File: config.mk
export PLATFORM = asap7
export DESIGN_NAME = lifo
export DESIGN_NICKNAME = d
export VERILOG_FILES = /design/src/rtl/lifo_pkg.sv /design/src/rtl/lifo_mem.sv /design/src/rtl/lifo.sv
export SDC_FILE = /design/constraint.sdc
export NUM_CORES = 1
export LEC_CHECK = 0
export BUFFER_PORTS_ARGS = -buffer_cell BUFx2_ASAP7_75t_R
export CAP_MARGIN = 10
export CORE_MARGIN = 1.2
export CORE_UTILIZATION = 49
export CORNER = TC
export CTS_BUF_LIST = BUFx4_ASAP7_75t_R
export DETAILED_ROUTE_END_ITERATION = 8
export PLACE_DENSITY = 0.68
export SKIP_CTS_REPAIR_TIMING = 1
export SYNTH_ARGS = -nofsm -noshare
export SYNTH_HDL_FRONTEND = slang
export SYNTH_SLANG_ARGS = --single-unit
File: constraint.sdc
# times in ps, capacitances in fF
create_clock -name clk -period 370 [get_ports clk]
set_input_delay 37 -clock clk [delete_from_list [all_inputs] [get_ports clk]]
set_output_delay 37 -clock clk [all_outputs]
set_load 0.5 [all_outputs]
File: src/rtl/lifo_pkg.sv
// Shared operation encoding and modulo pointer helpers for the LIFO.
package lifo_pkg;

  typedef enum logic [2:0] {
    OP_IDLE,
    OP_FLUSH,
    OP_REPLACE,
    OP_PUSH,
    OP_POP
  } lifo_op_e;

  function automatic int unsigned wrap_inc(input int unsigned p, input int unsigned n);
    return (p == n - 1) ? 0 : p + 1;
  endfunction

  function automatic int unsigned wrap_dec(input int unsigned p, input int unsigned n);
    return (p == 0) ? n - 1 : p - 1;
  endfunction

endpackage

File: src/rtl/lifo_mem.sv
// LIFO storage: DEPTH x WIDTH, one synchronous write port, one asynchronous read port.
// No reset; the controller masks stale contents via its entry count.
module lifo_mem #(
  parameter int WIDTH = 32,
  parameter int DEPTH = 8,
  parameter int PTR_W = $clog2(DEPTH)
) (
  input  logic             clk,
  input  logic             i_we,
  input  logic [PTR_W-1:0] i_waddr,
  input  logic [WIDTH-1:0] i_wdata,
  input  logic [PTR_W-1:0] i_raddr,
  output logic [WIDTH-1:0] o_rdata
);

  logic [WIDTH-1:0] r_mem [DEPTH];

  always_ff @(posedge clk) begin
    if (i_we) r_mem[i_waddr] <= i_wdata;
  end

  assign o_rdata = r_mem[i_raddr];

endmodule

File: src/rtl/lifo.sv
// LIFO controller: stack pointer, entry count and overflow/underflow flags.
// r_sp addresses the next free slot; the top entry sits one slot below, modulo DEPTH.
module lifo
  import lifo_pkg::*;
#(
  parameter int WIDTH = 32,
  parameter int DEPTH = 8,
  parameter int WRAP  = 0
) (
  input  logic                       clk,
  input  logic                       rst,
  input  logic                       push,
  input  logic                       pop,
  input  logic                       flush,
  input  logic [WIDTH-1:0]           din,
  output logic [WIDTH-1:0]           dout,
  output logic [$clog2(DEPTH+1)-1:0] count,
  output logic                       empty,
  output logic                       full,
  output logic                       ovf,
  output logic                       unf
);

  localparam int PTR_W = $clog2(DEPTH);
  localparam int CNT_W = $clog2(DEPTH + 1);

  logic [PTR_W-1:0] r_sp;
  logic [CNT_W-1:0] r_count;
  logic             r_ovf;
  logic             r_unf;

  lifo_op_e         w_op;
  logic [PTR_W-1:0] w_sp_inc;
  logic [PTR_W-1:0] w_top;
  logic [PTR_W-1:0] w_sp_nxt;
  logic [CNT_W-1:0] w_cnt_nxt;
  logic             w_ovf_nxt;
  logic             w_unf_nxt;
  logic             w_we;
  logic [PTR_W-1:0] w_waddr;
  logic [WIDTH-1:0] w_rdata;
  logic             w_empty;
  logic             w_full;

  assign w_empty  = (r_count == '0);
  assign w_full   = (r_count == CNT_W'(DEPTH));
  assign w_sp_inc = PTR_W'(wrap_inc(32'(r_sp), DEPTH));
  assign w_top    = PTR_W'(wrap_dec(32'(r_sp), DEPTH));

  always_comb begin
    w_op = OP_IDLE;
    if (flush)              w_op = OP_FLUSH;
    else if (push && pop)   w_op = w_empty ? OP_PUSH : OP_REPLACE;
    else if (push)          w_op = OP_PUSH;
    else if (pop)           w_op = OP_POP;
  end

  always_comb begin
    w_sp_nxt  = r_sp;
    w_cnt_nxt = r_count;
    w_ovf_nxt = 1'b0;
    w_unf_nxt = 1'b0;
    w_we      = 1'b0;
    w_waddr   = r_sp;
    unique case (w_op)
      OP_FLUSH: begin
        w_sp_nxt  = '0;
        w_cnt_nxt = '0;
      end
      OP_REPLACE: begin
        w_we    = 1'b1;
        w_waddr = w_top;
      end
      OP_PUSH: begin
        if (!w_full) begin
          w_we      = 1'b1;
          w_sp_nxt  = w_sp_inc;
          w_cnt_nxt = r_count + CNT_W'(1);
        end else begin
          w_ovf_nxt = 1'b1;
          // In circular mode the free slot above the top is the oldest entry.
          if (WRAP != 0) begin
            w_we     = 1'b1;
            w_sp_nxt = w_sp_inc;
          end
        end
      end
      OP_POP: begin
        if (!w_empty) begin
          w_sp_nxt  = w_top;
          w_cnt_nxt = r_count - CNT_W'(1);
        end else begin
          w_unf_nxt = 1'b1;
        end
      end
      default: ;
    endcase
  end

  always_ff @(posedge clk or posedge rst) begin
    if (rst) begin
      r_sp    <= '0;
      r_count <= '0;
      r_ovf   <= 1'b0;
      r_unf   <= 1'b0;
    end else begin
      r_sp    <= w_sp_nxt;
      r_count <= w_cnt_nxt;
      r_ovf   <= w_ovf_nxt;
      r_unf   <= w_unf_nxt;
    end
  end

  lifo_mem #(
    .WIDTH (WIDTH),
    .DEPTH (DEPTH),
    .PTR_W (PTR_W)
  ) u_mem (
    .clk     (clk),
    .i_we    (w_we),
    .i_waddr (w_waddr),
    .i_wdata (din),
    .i_raddr (w_top),
    .o_rdata (w_rdata)
  );

  assign dout  = w_empty ? '0 : w_rdata;
  assign count = r_count;
  assign empty = w_empty;
  assign full  = w_full;
  assign ovf   = r_ovf;
  assign unf   = r_unf;

endmodule

Word level (Yosys, flattened, before mapping)
Memories as Yosys holds them, arrays and structs flattened.
Cells that the tools add are included.
{"block": "word_totals", "ff_bits": 9, "latchBits": 0, "ram_bits": 256, "rom_bits": 0, "input_bits": 37, "output_inout_bits": 40, "wordCells": 45, "n_memories": 1}
{"block": "op_classes", "addsub": 4, "multipliers": 0, "div_mod_pow": 0, "magnitude_cmp": 0, "n_eq_ne": 8, "shift": 0, "mux": 23, "n_bitwise": 0, "reduce_logical": 5}
{"name": "u_mem.r_mem", "words": 8, "word_bits": 32, "rd": 1, "rd_clocked_by_memory_dff": 0, "wr": 1, "line": "lifo_mem.sv:16", "rtl": "logic [WIDTH-1:0] r_mem [DEPTH];"}
{"operator": "32-bit 2-to-1 mux", "n": 1}
{"operator": "3-bit 2-to-1 mux", "n": 9}
{"operator": "4-bit case mux with 3 select lines", "n": 1}
{"operator": "3-bit case mux with 3 select lines", "n": 1}
{"operator": "1-bit 2-to-1 mux", "n": 8}
{"operator": "4-bit 2-to-1 mux", "n": 2}
{"operator": "3-bit by 2-bit equality test with 1-bit output, second input constant", "n": 2}
{"operator": "3-bit equality test, second input constant", "n": 2}
{"operator": "4-bit by 1-bit adder with 4-bit output, second input constant", "n": 1}
{"operator": "4-bit equality test, second input constant", "n": 1}
{"operator": "4-bit zero test", "n": 1}
{"operator": "2-bit != test, second input constant", "n": 2}
{"operator": "4-bit by 1-bit subtractor with 4-bit output, second input constant", "n": 1}
{"operator": "3-bit by 1-bit adder with 3-bit output, second input constant", "n": 1}
{"operator": "3-bit by 1-bit equality test with 1-bit output, second input constant", "n": 1}
{"operator": "3-bit zero test", "n": 1}
{"operator": "3-bit AND reduction", "n": 1}
{"operator": "3-bit nonzero test", "n": 1}
{"operator": "3-bit by 1-bit subtractor with 3-bit output, second input constant", "n": 1}
{"operator": "1-bit case mux with 2 select lines", "n": 1}
{"operator": "1-bit logical AND", "n": 1}

Depth between registers and ports, before layout
{"block": "depth", "depth_word": 8, "depth_mapped": 9, "ltp_nobuf": 7}

Modules after synthesis
From an unflattened synthesis, not the netlist that was laid out.
{"block": "hier_totals", "hier_cells": 1413, "area_unflattened_um2": 179.115}
{"mod": "lifo_mem", "n_inst": 1, "cells_per_inst": 1298, "area_each_um2": 165.818, "seq_area_each_um2": 74.650}
{"mod": "lifo", "n_inst": 1, "cells_per_inst": 115, "area_each_um2": 13.297, "seq_area_each_um2": 3.412}

Worst setup path before layout
OpenSTA, ideal clock, no wires.
{"block": "synth_timing", "path_kind": "register -> register", "from": "reg r_count[1], in the netlist count[1]", "to": "reg r_sp[1]", "setup_time_ps": 28.1, "arrival_ps": 299.8, "t_required_ps": 341.9, "path_slack_ps": 42.1, "path_stages_with_launch": 9, "n_path_buf": 1, "synth_period_minus_slack_ps": 327.9, "cell_sequence": "DFFASRHQNx1 -> AND3x4 -> NAND2x2 -> INVx3 -> OR3x1 -> OA211x2 -> BUFx3 -> AO21x1 -> AOI22x1"}
{"block": "synth_via", "elab_chain_cells": 7, "word_cells_on_any_way": 13, "cone_classes": "eq/ne (6); mux (4); reduce/logical (3)"}
{"element": "from (decl)", "line": "lifo.sv:28", "rtl": "logic [CNT_W-1:0] r_count;"}
{"element": "from (signal assigned)", "line": "lifo.sv:108", "rtl": "r_count <= w_cnt_nxt;"}
{"element": "4-bit zero test", "line": "lifo.sv:45", "rtl": "assign w_empty = (r_count == '0);"}
{"element": "1-bit 2-to-1 mux", "line": "lifo.sv:53", "rtl": "else if (push && pop) w_op = w_empty ? OP_PUSH : OP_REPLACE;"}
{"element": "3-bit 2-to-1 mux", "line": "lifo.sv:53"}
{"element": "3-bit 2-to-1 mux", "line": "lifo.sv:52", "rtl": "if (flush) w_op = OP_FLUSH;"}
{"element": "3-bit by 2-bit equality test with 1-bit output, or another cell as far along", "line": "lifo.sv:65", "rtl": "unique case (w_op)"}
{"element": "2-bit != test (no source line) / 3-bit nonzero test (equally long branches)"}
{"element": "3-bit AND reduction (no source line)"}
{"element": "to (signal assigned)", "line": "lifo.sv:107", "rtl": "r_sp <= w_sp_nxt;"}
{"element": "to (decl)", "line": "lifo.sv:27", "rtl": "logic [PTR_W-1:0] r_sp;"}
Parallel ways exist; a longest one is shown, timed or not.
A chain may end at the register's enable or synchronous reset.

Worst setup path after layout
{"block": "layout_timing", "from": "reg r_sp[0]", "to": "out dout[14]"}
{"block": "layout_via", "elab_chain_cells": 4, "word_cells_on_any_way": 5, "cone_classes": "add/sub (1); mux (2); reduce/logical (1); memory (1)"}
{"element": "3-bit by 1-bit subtractor with 3-bit output / 3-bit zero test (equally long branches)", "line": "lifo_pkg.sv:17", "rtl": "return (p == 0) ? n - 1 : p - 1;"}
{"element": "3-bit 2-to-1 mux (*)", "line": "lifo_pkg.sv:17"}
{"element": "memory read 8 x 32 bit (*)"}
{"element": "32-bit 2-to-1 mux (*)", "line": "lifo.sv:127", "rtl": "assign dout = w_empty ? '0 : w_rdata;"}
{"element": "to (decl)", "line": "lifo.sv:16", "rtl": "output logic [WIDTH-1:0] dout,"}
Every way passes the cells marked *; elsewhere a longest branch is shown, timed or not.

==> metrics <==
status finished with violations; failing checks setup timing; CTS sink cnt ~270; chip width around 22 um; largest cells by area after synthesis DFFHQNx1, AO21x1, AND3x1; routed wl M3 2.33 mm; post-DP HPWL approximately 2.8 mm; CP bufs+invs 3; WHS 7.14 ps; total number of vias between 10000 and 15000; DP Cell Count 1702; Synth area leader DFFHQNx1; DP Area around 190 um2; Clock Power Share 15.2%; Remaining DRCs 0; CTS tree built; Pwr Density roughly 20000 mW/mm2; sequential-to-total area share from yosys stat 42.1%; gpl congestion 0.563; Die ar. 478 um2; Num CTS Buffers 47; Pre-Repair DR Iteration Count 3; mapped cell area 185 um2; Max Clock Skew 7.02 ps; post-route cell area between 200 and 250 um2; Final #Nets 1777; P_leak 183 nW; first-pass GRT wire length roughly 7.0 mm; M4 Usage GRT 3.15%; Synth Flop Type DFFHQNx1; global-route track usage on M2 28.1%; slew of the pin with the lowest slew margin 126 ps; routed len/inst 2.58 um; top-level I/O count 77; Int Power 2.85 mW; Synthesis Warnings 1; Vias/cell about 7.8; Root Driver BUFx4; count leader, synth INVx1; Worst slew margin 60.7%; vias in the first global route around 13000; dpl ws roughly 22 ps; GRT M3 Usage between 20% and 30%; Seq pwr share 41.8%; area grow syn2layout 14.2%; Final ANT Viol Nets 0; switching power between 1 and 1.5 mW; most frequent CP cell BUFx6f; clock transition at the registers of the reported paths approximately 19 ps; Core ar. 372 um2; Avg Inst Size Synth 0.121 um2; M4 WL 646 um; Hold Vio Cnt, Final 0; unrepaired setup endpoints after global routing true; Final setup violation count 32; Syn Inst Count 1539; fraction of layout cells with a size suffix above 1 between 30% and 40%; TNS Setup -1437 ps; Max-Cap Viols 0; Synth top cells by count INVx1, DFFHQNx1, AO21x1; asr flop ratio synth 3.40%; crit-path max cell delay roughly 84 ps; initial core utilization 49.9%; Clock H-tree levels 2; PortBufs 76; Non-Filler Instances 1907; CP Max Fanout 10; Ant. Diodes 0; GRT overflow 0; combinational share of power 43.1%; largest net degree at the start of global routing between 50 and 60; DRT iter0 DRCs between 300 and 400; final wirelength 4.92 mm; Design Power 4.23 mW; R2R setup slack 11 ps; worst path cell trace BUFx6f, AND3x2, BUFx6f, AND2x2, OA222x2, NOR3x1, BUFx2; slowest cell on the critical path DFFASRHQNx1; crit path DAT 383 ps; Clock Path Buffers 3; final worst slack -49.9 ps; clock latency at the later pin of the worst-skew pair slightly below 100 ps; CP endpoint kind primary output; top-area cell type share of the netlist area between 40% and 50%; Final Cycle Share 113%; min-delay worst type input port to asynchronous set/reset pin; fin crit period 420 ps; CP required between 300 and 400 ps; Fmax achieved 2.38 GHz; WL M2 ~1.8 mm; Max rail drop VDD about 0.0056 V; Max Slew Vio Count 0; post-layout util 57.0%; CP Class flop to primary output; Crit path max-delay family flip-flops; Die H 21.9 um; Synth Register Bits about 270; Distinct cells, synth 38; GR peak layer M2; GRT Util Overall a little under an eighth; Setup crit start kind flop; Net Sw Frac approximately a third; row count slightly above 70
[worst min-delay path: stages]
cell,delay (ps)
BUFx2,15
BUFx2,17
BUFx2,17
BUFx2,17
INVx1,6
BUFx2,31
[layout by cell type, fill, tap and decap left out, types with 6 or more instances in the layout]
| master | synthesis | layout |
|---|---|---|
| BUFx3 | 24 | 74 |
| INVx1 | 270 | 268 |
| AO22x1 | 25 | 25 |
| OA211x2 | 11 | 11 |
| AND2x4 | 0 | 6 |
| BUFx6f | 3 | 19 |
| NAND2x1 | 24 | 24 |
| AND2x2 | 49 | 43 |
| AND3x1 | 167 | 166 |
| BUFx12f | 0 | 7 |
| DFFHQNx1 | 256 | 256 |
| BUFx2 | 98 | 162 |
| OA21x2 | 107 | 107 |
| AOI211x1 | 25 | 25 |
| INVx2 | 2 | 8 |
| BUFx4 | 0 | 70 |
| TIEHIx1 | 1 | 9 |
| OR3x1 | 126 | 126 |
| NOR2x1 | 15 | 15 |
| DFFASRHQNx1 | 9 | 9 |
| AO32x1 | 27 | 26 |
| AOI22x1 | 29 | 29 |
| AO21x1 | 241 | 241 |
[final cells by class]
| type | instances | area, um2 |
|---|---|---|
| flip-flops and latches | 265 | 78.1 |
| repair buffers | 269 | 23.8 |
| clock inverters | 6 | 0.379 |
| clock buffers | 69 | 7.04 |
| multi-input cells | 874 | 85.9 |
| tie cells | 9 | 0.394 |
| fillers | 2041 | 160 |
| well taps | 142 | 4.14 |
| inverters | 273 | 12.1 |
[registers in the layout (all words and copies together) (netlist names)]
register and flops:
r_sp 3, ovf 1, u_mem.r_mem 256, count 4
unf 1
[worst paths after layout]
check,startpoint,end,depth (start not counted)
worst max-delay path,r_sp[0],dout[14],7
worst min-delay path,rst,unf,6
worst max register to register,r_sp[0],u_mem.r_mem[6][25],6
worst min register to register,u_mem.r_mem[2][0],u_mem.r_mem[2][0],2
max in group asynchronous,rst,r_sp[0],6
min in group clk,flush,count[3],4
[per-layer routing]
metal | up-vias | share of wire, %
M5 | 4 | 2.1
M3 | 1114 | 47
M7 | - | 0
M1 | 5578 | -
M4 | 128 | 13
M6 | 0 | 0.041
M2 | 7958 | 37
[logic make-up (layout without fill, tap and decap cells)]
logic type	after synthesis	after routing	synth area share [%]
adders and majority gates	1	1	0.110
xor gates and xnor gates	1	1	0.0865
other	1	9	0.0236
buffers and inverters	399	617	11.8
and+or+nand+nor	396	396	19.0
AOI/OAI and AO/OA	476	476	26.9
DFF	265	265	42.1
[power by group through the flow]
stage	logic [mW]	clock network, mW	registers [mW]
floorplan	1.41	0	1.77
global placement	1.67	0	1.80
detailed placement	1.68	0	1.80
CTS	1.69	0.642	1.77
global route	1.91	0.675	1.79
finish	1.82	0.641	1.77
Note: power is estimated with default switching activity, not from simulation.
